`src/rtl/hazard_ctrl.sv`:
```
// Pipeline hazard controller: freeze, redirect, load-use interlock and fetch-wait handling.
// Define HAZARD_PERF_CNT_EN to build the stall/flush performance counters.
module hazard_ctrl #(
   parameter int unsigned LOAD_USE_CYCLES = 1
) (
   input  logic        clk,
   input  logic        reset_n,
   input  logic [4:0]  id_rs,
   input  logic [4:0]  id_rt,
   input  logic        id_uses_rs,
   input  logic        id_uses_rt,
   input  logic [4:0]  ex_rd,
   input  logic        ex_is_load,
   input  logic        ex_branch_taken,
   input  logic        imem_ready,
   input  logic        dmem_busy,
   output logic        pc_wren,
   output logic        pc_sel,
   output logic        fd_wren,
   output logic        fd_flush,
   output logic        de_bubble,
   output logic        ex_hold,
   output logic [31:0] stall_cycles,
   output logic [31:0] flush_count
);

   typedef enum logic [1:0] {RUN, ILOCK, REDIR_WAIT} state_t;

   localparam logic [2:0] ILOCK_RELOAD = 3'(LOAD_USE_CYCLES - 1);

   state_t     state, state_nxt;
   logic [2:0] ilock_cnt, ilock_cnt_nxt;
   logic       load_use;

   // r0 is hardwired zero, so a load targeting it never creates a dependency
   assign load_use = ex_is_load && (ex_rd != 5'd0) &&
                     ((id_uses_rs && (id_rs == ex_rd)) ||
                      (id_uses_rt && (id_rt == ex_rd)));

   always_ff @(posedge clk) begin
      if (!reset_n) begin
         state     <= RUN;
         ilock_cnt <= 3'd0;
      end else begin
         state     <= state_nxt;
         ilock_cnt <= ilock_cnt_nxt;
      end
   end

   always_comb begin
      state_nxt     = state;
      ilock_cnt_nxt = ilock_cnt;
      if (!dmem_busy) begin
         if (ex_branch_taken) begin
            ilock_cnt_nxt = 3'd0;
            state_nxt     = imem_ready ? RUN : REDIR_WAIT;
         end else begin
            case (state)
               REDIR_WAIT: if (imem_ready) state_nxt = RUN;
               ILOCK: begin
                  ilock_cnt_nxt = ilock_cnt - 3'd1;
                  if (ilock_cnt == 3'd1) state_nxt = RUN;
               end
               default: begin
                  if (load_use && (LOAD_USE_CYCLES > 1)) begin
                     state_nxt     = ILOCK;
                     ilock_cnt_nxt = ILOCK_RELOAD;
                  end
               end
            endcase
         end
      end
   end

   always_comb begin
      pc_wren   = 1'b0;
      pc_sel    = 1'b0;
      fd_wren   = 1'b0;
      fd_flush  = 1'b0;
      de_bubble = 1'b0;
      ex_hold   = 1'b0;
      if (!reset_n) begin
         pc_wren = 1'b0;
      end else if (dmem_busy) begin
         ex_hold = 1'b1;
      end else if (ex_branch_taken) begin
         pc_wren   = 1'b1;
         pc_sel    = 1'b1;
         fd_wren   = 1'b1;
         fd_flush  = 1'b1;
         de_bubble = 1'b1;
      end else if (state == REDIR_WAIT) begin
         // wrong-path word is discarded whether or not it has arrived
         fd_wren  = 1'b1;
         fd_flush = 1'b1;
      end else if ((state == ILOCK) || load_use) begin
         de_bubble = 1'b1;
      end else if (!imem_ready) begin
         fd_wren  = 1'b1;
         fd_flush = 1'b1;
      end else begin
         pc_wren = 1'b1;
         fd_wren = 1'b1;
      end
   end

`ifdef HAZARD_PERF_CNT_EN
   always_ff @(posedge clk) begin
      if (!reset_n) begin
         stall_cycles <= 32'd0;
         flush_count  <= 32'd0;
      end else begin
         if (!pc_wren && (stall_cycles != 32'hFFFF_FFFF)) stall_cycles <= stall_cycles + 32'd1;
         if (fd_flush && (flush_count != 32'hFFFF_FFFF))  flush_count  <= flush_count + 32'd1;
      end
   end
`else
   assign stall_cycles = 32'd0;
   assign flush_count  = 32'd0;
`endif

endmodule

```
`config.mk`:
```
export PLATFORM = ihp-sg13g2
export DESIGN_NAME = hazard_ctrl
export DESIGN_NICKNAME = d
export VERILOG_FILES = /design/src/rtl/hazard_ctrl.sv
export SDC_FILE = /design/constraint.sdc
export NUM_CORES = 1
export LEC_CHECK = 0
export BUFFER_PORTS_ARGS = -buffer_cell sg13g2_buf_1
export CAP_MARGIN = 20
export CORE_AREA = 18 18 81 84
export CTS_CLUSTER_DIAMETER = 150
export CTS_CLUSTER_SIZE = 8
export DETAILED_ROUTE_END_ITERATION = 6
export DIE_AREA = 0 0 99 102
export PLACE_DENSITY = 0.71
export SLEW_MARGIN = 20
export SYNTH_ARGS = -nofsm -noshare
export SYNTH_HDL_FRONTEND = slang
export SYNTH_SLANG_ARGS = --single-unit
```
`constraint.sdc`:
```
create_clock -name clk -period 1.25 [get_ports clk]
set_input_delay 0.125 -clock clk [delete_from_list [all_inputs] [get_ports clk]]
set_output_delay 0.125 -clock clk [all_outputs]
set_load 0.05 [all_outputs]
```
* Word-level counts from Yosys, hierarchy flattened
Index checks and enable logic that the tools add are counted.
W data, S select, Z words.
** Operators by class
- Add/subtract/negate cells :: 1
- Equal/unequal tests :: 7
- Muxes and demuxes :: 34
- Bitwise logic cells :: 1
- Reduce and logical (&&, ||, !) cells :: 11
** Operator list (number)
- $mux W1 :: 27
- $eq A5 B5 Y1 :: 2
- $mux W2 :: 4
- $mux W3 :: 2
- $ne A3 B3 Y1 const B :: 2
- $reduce_bool A5 Y1 :: 1
- $logic_and A1 B1 Y1 :: 4
- $pmux W2 S2 :: 1
- $reduce_and A4 Y1 :: 1
- $eq A3 B1 Y1 const B :: 1
- $reduce_bool A3 Y1 :: 1
- $sub A3 B1 Y3 const B :: 1
- $eq A2 B1 Y1 const B :: 1
- $eq A2 B2 Y1 const B :: 1
- $logic_or A1 B1 Y1 :: 2
- $reduce_and A2 Y1 :: 1
- $reduce_bool A2 Y1 :: 1
- $not A1 Y1 :: 1
** Word-level totals
- Flip-flop bits (word level) :: 5
- Output and inout bits :: 70
- Logic and storage cells :: 56

* Depth between registers and ports, before layout
Gate-level depths: netlist (run 1).
- Depth in word-level cells :: 10
- Depth in mapped cells :: 5
- Depth with buffers taken out :: 5

* Worst setup path before layout (run 1)
Ideal clock, no wire load.
- Path type :: input port to output port
- Start :: input ex_rd[4]
- End :: output fd_flush
- Arrival :: 0.952 ns
- Data required time :: 1.125 ns
- Slack :: 0.173 ns
- Stages on the path :: 4
- Cell sequence :: or4_2 -> o21ai_1 -> o21ai_1 -> a21oi_1
** On the way
- Word-level cells in the longest chain between the ends :: 10
- Elaborated cells on any way between the ends :: 14
- Classes of those cells :: 2 x eq/ne; 5 x mux; 7 x reduce/logical
** Ends and longest elaborated chain
- start, declared :: RTL line 12 : input logic [4:0] ex_rd,
- $eq A5 B5 Y1, on equally long branches :: RTL line 37, 38
- $logic_and A1 B1 Y1, on equally long branches :: RTL line 37, 38
- $logic_or A1 B1 Y1 :: RTL line 37 : ((id_uses_rs && (id_rs == ex_rd)) ||
- $logic_and A1 B1 Y1 * :: RTL line 36 : assign load_use = ex_is_load && (ex_rd != 5'd0) &&
- $logic_or A1 B1 Y1 * :: RTL line 96 : end else if ((state == ILOCK) || load_use) begin
- $mux W1 * :: RTL line 96
- $mux W1 * :: RTL line 92 : end else if (state == REDIR_WAIT) begin
- $mux W1 * :: RTL line 86 : end else if (ex_branch_taken) begin
- $mux W1 * :: RTL line 84 : end else if (dmem_busy) begin
- $mux W1 * :: RTL line 82 : if (!reset_n) begin
- end, declared :: RTL line 20 : output logic fd_flush,
Mark *: on every way between the ends. The rest lies on a longest branch, timed or not.

* Worst setup path after layout (run 1)
- Start :: input ex_rd[4]
- End :: output fd_wren
** On the way
- Word-level cells in the longest chain between the ends :: 10
- Elaborated cells on any way between the ends :: 14
- Classes of those cells :: 2 x eq/ne; 5 x mux; 7 x reduce/logical
** Ends and longest elaborated chain
- $eq A5 B5 Y1, on equally long branches :: RTL line 37, 38
- $logic_and A1 B1 Y1, on equally long branches :: RTL line 37, 38
- $logic_or A1 B1 Y1 :: RTL line 37
- $logic_and A1 B1 Y1 * :: RTL line 36
- $logic_or A1 B1 Y1 * :: RTL line 96
- $mux W1 * :: RTL line 96
- $mux W1 * :: RTL line 92
- $mux W1 * :: RTL line 86
- $mux W1 * :: RTL line 84
- $mux W1 * :: RTL line 82
- end, declared :: RTL line 19 : output logic fd_wren,
Marked as above.

==> results.txt, run 1 <==
status: complete, no violations
worst setup path class: input port to output pin
CP startpoint kind: input port
Setup crit start: ex_rd[4]
ant diodes: 0
vias post-DR: 415
TNS Setup: 0 ns
crit-path max FO: 4
FP Rows: 17
#FFs+latches synth: 1
# Taps: 0
reg2reg path depth: 2
Final Cell Area: 1150 µm²
RSZ-0062 raised after global routing: false
area growth from synthesis to final layout: 25.0%
mapped cell area: 924 µm²
Fill cells: 295
via density per instance: 3.19
Max power group: combinational cells
synth top area cells: buf_1 50%, xor2_1 13%, dfrbpq_1 5.3%
Tcrit/Tclk final: 91.3%
max FFs per register: 1
Util after Layout: 28.8%
Pwr Density: 281 nW/µm²
Finished Layout Cells: 130
Internal: 0.0000825 W
reg2reg start: state[1]
Syn. warnings: 1
cts hold-fix bufs: 0
largest net degree at the start of global routing: 6
Top reg by flops: state
post-DP HPWL: 2.73 mm
full die area: 10100 µm²
Die Y: 102 µm
placed insts: 130
max-slew violation count: 0
Post-route DRC: 0
Placement Setup Slack: 0.0765 ns
comb pwr: 0.000278 W
port bufs: 28
Reg-to-Reg End: state[1]
Initial Util: 23.0%
Tot GR Track Use: 3.45%
post-synthesis sequential area ratio: 5.30%
max-fanout violation count: 0
Die Span X: 99 µm
Pre-Repair DR Iteration Count: 3
core area: 4010 µm²
latest clock arrival within the worst-skew pair: 0 ns
Clock Skews: 0 ns
routed len/inst: 21.5 µm
gp weighted congestion: 0.550
Synth Flop Type: dfrbpq_1
Critical Path End: fd_wren
top cells by instance count after synthesis: 64 x buf_1, 8 x xor2_1, 5 x nor2_1
R2R Setup Slk: 0.84 ns
post-synth top area share: 50.3%
final net count: 155
nature of the critical path endpoint: output pin
Seq power: 0.0000467 W
Max Clk Rate: 876 MHz
post-synth cell types: 17
crit path DAT: 1.02 ns
Final Setup Violations: 0
GRT overflow: 0
Largest regs: state (1)
Detail Route Antenna Nets: 0
leakage power: 177 nW
antenna violations before repair: 0
final worst slack: 0.109 ns
vias in the first global route: 474
share of cells above drive strength 1: 4.62%
Comb pwr share: 85.6%
Reg power frac: 14.4%
Mean Syn Cell Area: 8.97 µm²
Worst Tran Pin Value: 0.237 ns
CTS clk-pin slew, worst paths: 0 ns
Post-DP Area: 1150 µm²
Hold Vio Cnt, Final: 0
VDD IR max: 0.828 mV
worst hold path type: flip-flop to flip-flop
NetSw: 0.000242 W
slew margin rel.: 90.5%
DR iter-0 viols: 9
WL final: 2.79 mm
# Post-CTS Setup Buffers: 0
synthesized instance count: 103
top-count cell post-synth: buf_1
maxcap violations: 0
WP data required: 1.12 ns
Yosys top cell by area: buf_1
Sw Share: 74.5%
I/O pin count: 93
first-pass GRT wire length: 3.77 mm
min cycle time layout: 1.14 ns
repair_timing:
item | 4_1_cts | 5_1_grt
resized for setup | 0 | 1
endpoints found under the hold margin | 0 | 0
setup endpoints to repair | 0 | 1
worst min path at each step:
| stage | end | startpoint | cells past startpoint | slack, ns |
|---|---|---|---|---|
| after floorplan | state[1] | reset_n | 2 | 0.22 |
| after global placement | state[1] | reset_n | 3 | 0.31 |
| after detailed placement | state[1] | state[1] | 2 | 0.31 |
| after CTS | state[1] | state[1] | 2 | 0.31 |
| after global routing | state[1] | reset_n | 3 | 0.34 |
| final | state[1] | state[1] | 2 | 0.30 |
cell usage in the layout (no fill, tap or decap), types with 2 or more instances in the layout:
cell / count
a21oi_1: 4
and2_1: 3
buf_1: 25
buf_8: 2
inv_1: 3
nor2_1: 5
nor4_2: 2
o21ai_1: 4
tielo: 64
xnor2_1: 2
xor2_1: 8
kinds of logic after synthesis:
family                 share of synthesized area (%)
AO/OA/AOI/OAI                                   9.03
XOR/XNOR                                        15.7
buffers and inverters                           52.1
flip-flops                                      5.30
other                                           1.57
AND/OR/NAND/NOR                                 16.3
area by class of cell:
type	instances	area (µm²)	area share (%)
timing repair buffer	28	238	20.6
sequential	1	49.0	4.25
multi-input combinational	33	379	32.9
inverter	3	16.3	1.42
tie	65	472	40.9
critical path, cell delays in order:
cell     delay, ns
buf_1         0.08
or4_2         0.25
o21ai_1       0.19
nor2_1        0.07
a21oi_1       0.07
buf_1         0.23
power by group through the flow:
stage,Sequential (W),Clock [W],Combinational (W)
after floorplan,0.0000465,0,0.000272
after global placement,0.0000469,0,0.000267
after detailed placement,0.0000468,0,0.000268
after CTS,0.0000468,0,0.000268
after global routing,0.0000472,0,0.000294
through the flow:
stage | power [W] | hold WS [ns]
after floorplan | 0.000319 | 0.217
after global placement | 0.000314 | 0.308
after detailed placement | 0.000315 | 0.310
after CTS | 0.000315 | 0.310
after global routing | 0.000341 | 0.335
final | 0.000325 | 0.303
metal layers:
layer   up-vias  share of wire (%)  track usage [%]  routed length [µm]
Metal4        0               0.50                0                  14
Metal5        -                  0                0                   0
Metal2      163                 56             8.89                1560
Metal3        4                 44             5.28                1220
Metal1      248                  -                -                   -
No activity file was read; power rests on OpenSTA's default activity.
==> run 2: changes to the inputs <==
CORE_AREA = 20 20 83 86   (was 18 18 81 84)
DIE_AREA = 0 0 103 106   (was 0 0 99 102)
GPL_TIMING_DRIVEN = 0   (was unset)
==> results.txt, run 2 (synthesis gave the netlist of run 1 again) <==
Util after Layout: 42.1% (+13 points)
FP Rows: 16 (-1)
routed wl Metal3: 1.49 mm (+23%)
Detail Route Antenna Nets: 0 (unchanged)
Finished Layout Cells: 194 (+49%)
gp weighted congestion: 0.566 (+2.8%)
routed len/inst: 17.6 µm (-18%)
Reg-to-Reg End: state[1]
via density per instance: 3.10 (-3.0%)
comb pwr: 0.000317 W (+14%)
Hold Crit Start: reset_n
Pwr Density: 229 nW/µm² (-18%)
worst hold endpoint: state[1]
cts hold-fix bufs: 0 (unchanged)
R2R Setup Slk: 0.83 ns (about the same)
vias in the first global route: 657 (+39%)
VDD IR max: 1.86 mV (+120%)
max FFs per register: 1 (unchanged)
Tcrit/Tclk final: 94.7% (+3.4 points)
nature of the critical path endpoint: output pin
reg2reg path depth: 2 (unchanged)
RSZ-0062 raised after global routing: false
full die area: 10900 µm² (+8.1%)
largest net degree at the start of global routing: 6 (unchanged)
Tot GR Track Use: 4.05% (+0.59 points)
core area: 3770 µm² (-5.9%)
highest routed layer: Metal3
max-fanout violation count: 0 (unchanged)
Worst Tran Pin Value: 0.239 ns (+0.00135 ns)
Clock Skews: 0 ns (unchanged)
most frequent cells in the layout: 90 x buf_1, 64 x tielo, 8 x xor2_1, 5 x nor2_1
NetSw: 0.000255 W (+5.2%)
antenna violations before repair: 0 (unchanged)
max-slew violation count: 0 (unchanged)
first-pass GRT wire length: 4.65 mm (+23%)
area of the multi-input gates: 379 µm² (unchanged)
# Post-CTS Setup Buffers: 0 (unchanged)
vias post-DR: 601 (+45%)
reg2reg start: state[1]
GRT overflow: 0 (unchanged)
WP data required: 1.12 ns (about the same)
worst hold path type: input port to flip-flop
I/O pin count: 93 (unchanged)
Pre-Repair DR Iteration Count: 3 (unchanged)
Sw Share: 69.9% (-4.6 points)
crit path DAT: 1.06 ns (+0.04 ns)
placed insts: 194 (+49%)
Setup crit start: ex_rd[2]
share of cells above drive strength 1: 2.58% (-2.0 points)
CTS resizes: 0 (unchanged)
slew margin rel.: 90.5% (about the same)
DR iter-0 viols: 15 (+6)
status: complete, no violations
maxcap violations: 0 (unchanged)
latest clock arrival within the worst-skew pair: 0 ns (unchanged)
Fill cells: 275 (-6.8%)
Initial Util: 24.5% (+1.4 points)
Final Cell Area: 1590 µm² (+38%)
leakage power: 134 nW (-24%)
hold path depth: 3 (+1)
ant diodes: 0 (unchanged)
WL final: 3.41 mm (+22%)
final worst slack: 0.0663 ns (-0.0423 ns)
Hold Vio Cnt, Final: 0 (unchanged)
Die Span X: 103 µm (+4.0%)
Max Clk Rate: 845 MHz (-3.6%)
CTS clk-pin slew, worst paths: 0 ns (unchanged)
most common cell after layout, fill and taps aside: buf_1
CP startpoint kind: input port
Comb pwr share: 87.1% (+1.5 points)
Placement Setup Slack: 0.0309 ns (-0.0456 ns)
post-DP HPWL: 3.31 mm (+21%)
Post-DP Area: 1580 µm² (+37%)
Reg power frac: 12.8% (-1.6 points)
Die Y: 106 µm (+3.9%)
Largest regs: state (1)
Post-route DRC: 0 (unchanged)
Internal: 0.000109 W (+33%)
area growth from synthesis to final layout: 71.9%
Metal4 wire len: 0 µm (-100%)
Sequential cell area: 49.0 µm² (unchanged)
Seq power: 0.0000467 W (about the same)
# Taps: 0 (unchanged)
min cycle time layout: 1.18 ns (+0.0423 ns)
Max power group: combinational cells
crit-path max FO: 4 (unchanged)
Top reg by flops: state
TNS Setup: 0 ns (unchanged)
final net count: 219 (+41%)
port bufs: 28 (unchanged)
wl on Metal2: 1.91 mm (+23%)
worst setup path class: input port to output pin
Final Setup Violations: 0 (unchanged)
## run 2: cell count changes in the layout (fill, tap and decap cells not counted)
cell / previous run / this run
buf_1: 25 / 90
buf_2: 1 / 2
buf_8: 2 / 0
## run 2: worst max path at each step
stage	to	slack [ns]	depth (start not counted)
2_1_floorplan	fd_flush	0.17	4
3_3_place_gp	de_bubble	0.02	7
3_5_place_dp	de_bubble	0.03	7
4_1_cts	de_bubble	0.03	7
5_1_grt	de_bubble	0.002	7
6_report	fd_flush	0.07	6
## run 2: routing by layer
metal / up-vias / GRT usage (%)
Metal5: - / 0
Metal3: 0 / 6.78
Metal1: 376 / -
Metal2: 225 / 9.84
Metal4: 0 / 0
## run 2: metrics by stage
| step | total power, W | hold slack [ns] |
|---|---|---|
| finish | 0.000364 | 0.309 |
| global route | 0.000385 | 0.336 |
| CTS | 0.000349 | 0.309 |
| detailed placement | 0.000349 | 0.309 |
| global placement | 0.000349 | 0.308 |
| floorplan | 0.000319 | 0.217 |
## run 2: power by group through the flow
stage	Clock, W	Sequential (W)	Combinational [W]
after global routing	0	0.0000468	0.000339
after CTS	0	0.0000468	0.000302
after detailed placement	0	0.0000468	0.000302
after global placement	0	0.0000468	0.000302
after floorplan	0	0.0000465	0.000272
## run 2: area by class of cell
| class | count | area share (%) |
|---|---|---|
| buffer | 64 | 29.3 |
| sequential | 1 | 3.09 |
| multi-input combinational | 33 | 23.9 |
| inverter | 3 | 1.03 |
| tie | 65 | 29.7 |
| timing repair buffer | 28 | 13.0 |
## run 2: worst max-delay path, cell delays in order
cell     delay [ns]
buf_1          0.09
or4_2          0.25
o21ai_1        0.19
o21ai_1        0.09
a21oi_1        0.09
buf_1          0.23
==> run 3: changes to the inputs <==
BUFFER_PORTS_ARGS = unset   (was -buffer_cell sg13g2_buf_1)
DONT_BUFFER_PORTS = 1   (was unset)
PLACE_DENSITY = 0.42   (was 0.71)
RECOVER_POWER = 100   (was unset)
==> results.txt, run 3 (synthesis gave the netlist of run 1 again) <==
status: complete, no violations
gp weighted congestion: 0.568 (+0.32%)
WL final: 3.27 mm (-3.9%)
area of the multi-input gates: 368 µm² (-2.9%)
# Taps: 0 (unchanged)
Seq power: 0.0000467 W (about the same)
Post-DP Area: 1380 µm² (-13%)
Critical Path Max Stage Delay: 0.40 ns (+0.15 ns)
CTS resizes: 0 (unchanged)
Tot GR Track Use: 3.92% (-0.13 points)
area growth from synthesis to final layout: 48.3%
min cycle time layout: 1.17 ns (-0.0114 ns)
Initial Util: 24.5% (unchanged)
most frequent cells in the layout: 64 x buf_1, 64 x tielo, 8 x xor2_1, 5 x nor2_1
leakage power: 150 nW (+11%)
latest clock arrival within the worst-skew pair: 0 ns (unchanged)
hold path depth: 2 (-1)
port bufs: 0 (-100%)
worst setup path class: input port to output pin
RSZ-0062 raised after global routing: false
Post-route DRC: 0 (unchanged)
Worst Tran Pin Value: 0.484 ns (+0.246 ns)
max-fanout violation count: 0 (unchanged)
crit path cell chain: or4_2 -> o21ai_1 -> o21ai_1 -> a21oi_1
Top reg by flops: state
CP startpoint kind: input port
final net count: 191 (-13%)
# Post-CTS Setup Buffers: 0 (unchanged)
full die area: 10900 µm² (unchanged)
Tcrit/Tclk final: 93.8% (-0.91 points)
CTS clk-pin slew, worst paths: 0 ns (unchanged)
VDD IR max: 0.980 mV (-47%)
Pwr Density: 246 nW/µm² (+7.4%)
Internal: 0.0000959 W (-12%)
Util after Layout: 36.3% (-5.8 points)
slew margin rel.: 80.7% (-9.8 points)
NetSw: 0.000241 W (-5.1%)
FP Rows: 16 (unchanged)
Sw Share: 71.6% (+1.6 points)
post-DP HPWL: 3.17 mm (-4.3%)
Hold Vio Cnt, Final: 0 (unchanged)
Die Y: 106 µm (unchanged)
I/O pin count: 93 (unchanged)
WP data required: 1.12 ns (about the same)
worst hold path type: input port to flip-flop
via density per instance: 3.13 (+1.1%)
vias in the first global route: 595 (-9.4%)
Reg power frac: 13.8% (+1.0 points)
cts hold-fix bufs: 0 (unchanged)
Fill cells: 271 (-1.5%)
routed len/inst: 19.7 µm (+12%)
Comb pwr share: 86.1% (-1.0 points)
Max power group: combinational cells
Final Setup Violations: 0 (unchanged)
Max Clk Rate: 853 MHz (+0.97%)
ant diodes: 0 (unchanged)
Clock Skews: 0 ns (unchanged)
share of cells above drive strength 1: 1.20% (-1.4 points)
Pre-Repair DR Iteration Count: 2 (-1)
Die Span X: 103 µm (unchanged)
max-slew violation count: 0 (unchanged)
max FFs per register: 1 (unchanged)
crit-path max FO: 4 (unchanged)
Finished Layout Cells: 166 (-14%)
comb pwr: 0.000291 W (-8.2%)
TNS Setup: 0 ns (unchanged)
Critical-path top delay cell: a21oi_1
reg2reg path depth: 2 (unchanged)
Final Cell Area: 1370 µm² (-14%)
vias post-DR: 520 (-13%)
GRT overflow: 0 (unchanged)
Total Power: 0.000337 W (-7.3%)
antenna violations before repair: 0 (unchanged)
largest net degree at the start of global routing: 6 (unchanged)
maxcap violations: 0 (unchanged)
placed insts: 166 (-14%)
core area: 3770 µm² (unchanged)
nature of the critical path endpoint: output pin
DR iter-0 viols: 16 (+1)
first-pass GRT wire length: 4.50 mm (-3.2%)
cell mode on critical path: o21ai_1
crit path DAT: 1.05 ns (about the same)
Largest regs: state (1)
Detail Route Antenna Nets: 0 (unchanged)
Sequential cell area: 49.0 µm² (unchanged)
[run 3: worst max-delay path, delay by kind of cell]
| kind | cells | cell delay (ns) |
|---|---|---|
| and+or+nand+nor | 1 | 0.23 |
| AOI/OAI and AO/OA | 3 | 0.69 |
[run 3: layout make-up]
cell class / instances / area share, %
plain buffers: 64 / 33.9
tie cells: 65 / 34.4
multi-input cells: 33 / 26.9
inverters: 3 / 1.19
flip-flops and latches: 1 / 3.58
[run 3: worst paths after layout]
path,start,slack [ns],end
max,ex_rd[4],0.08,pc_wren
min,reset_n,0.23,state[1]
max reg2reg,state[1],0.84,state[1]
min reg2reg,state[1],0.30,state[1]
[run 3: per-stage QoR]
step	setup WS (ns)	hold slack, ns
floorplan	0.173	0.217
CTS	0.0801	0.233
detailed placement	0.0830	0.231
global route	0.0220	0.241
finish	0.0777	0.228
global placement	0.100	0.230
[run 3: power groups by stage]
stage | combinational, W | clock [W] | sequential, W
after floorplan | 0.000272 | 0 | 0.0000465
after global placement | 0.000277 | 0 | 0.0000467
after detailed placement | 0.000278 | 0 | 0.0000467
after CTS | 0.000278 | 0 | 0.0000467
after global routing | 0.000309 | 0 | 0.0000468
[run 3: layer usage]
metal	share of wire, %	wire length [µm]	up-vias	global-route usage [%]
Metal5	0	0	-	0
Metal4	0.21	7	0	0
Metal3	50	1620	2	7.11
Metal2	50	1640	197	8.78
Metal1	-	-	321	-
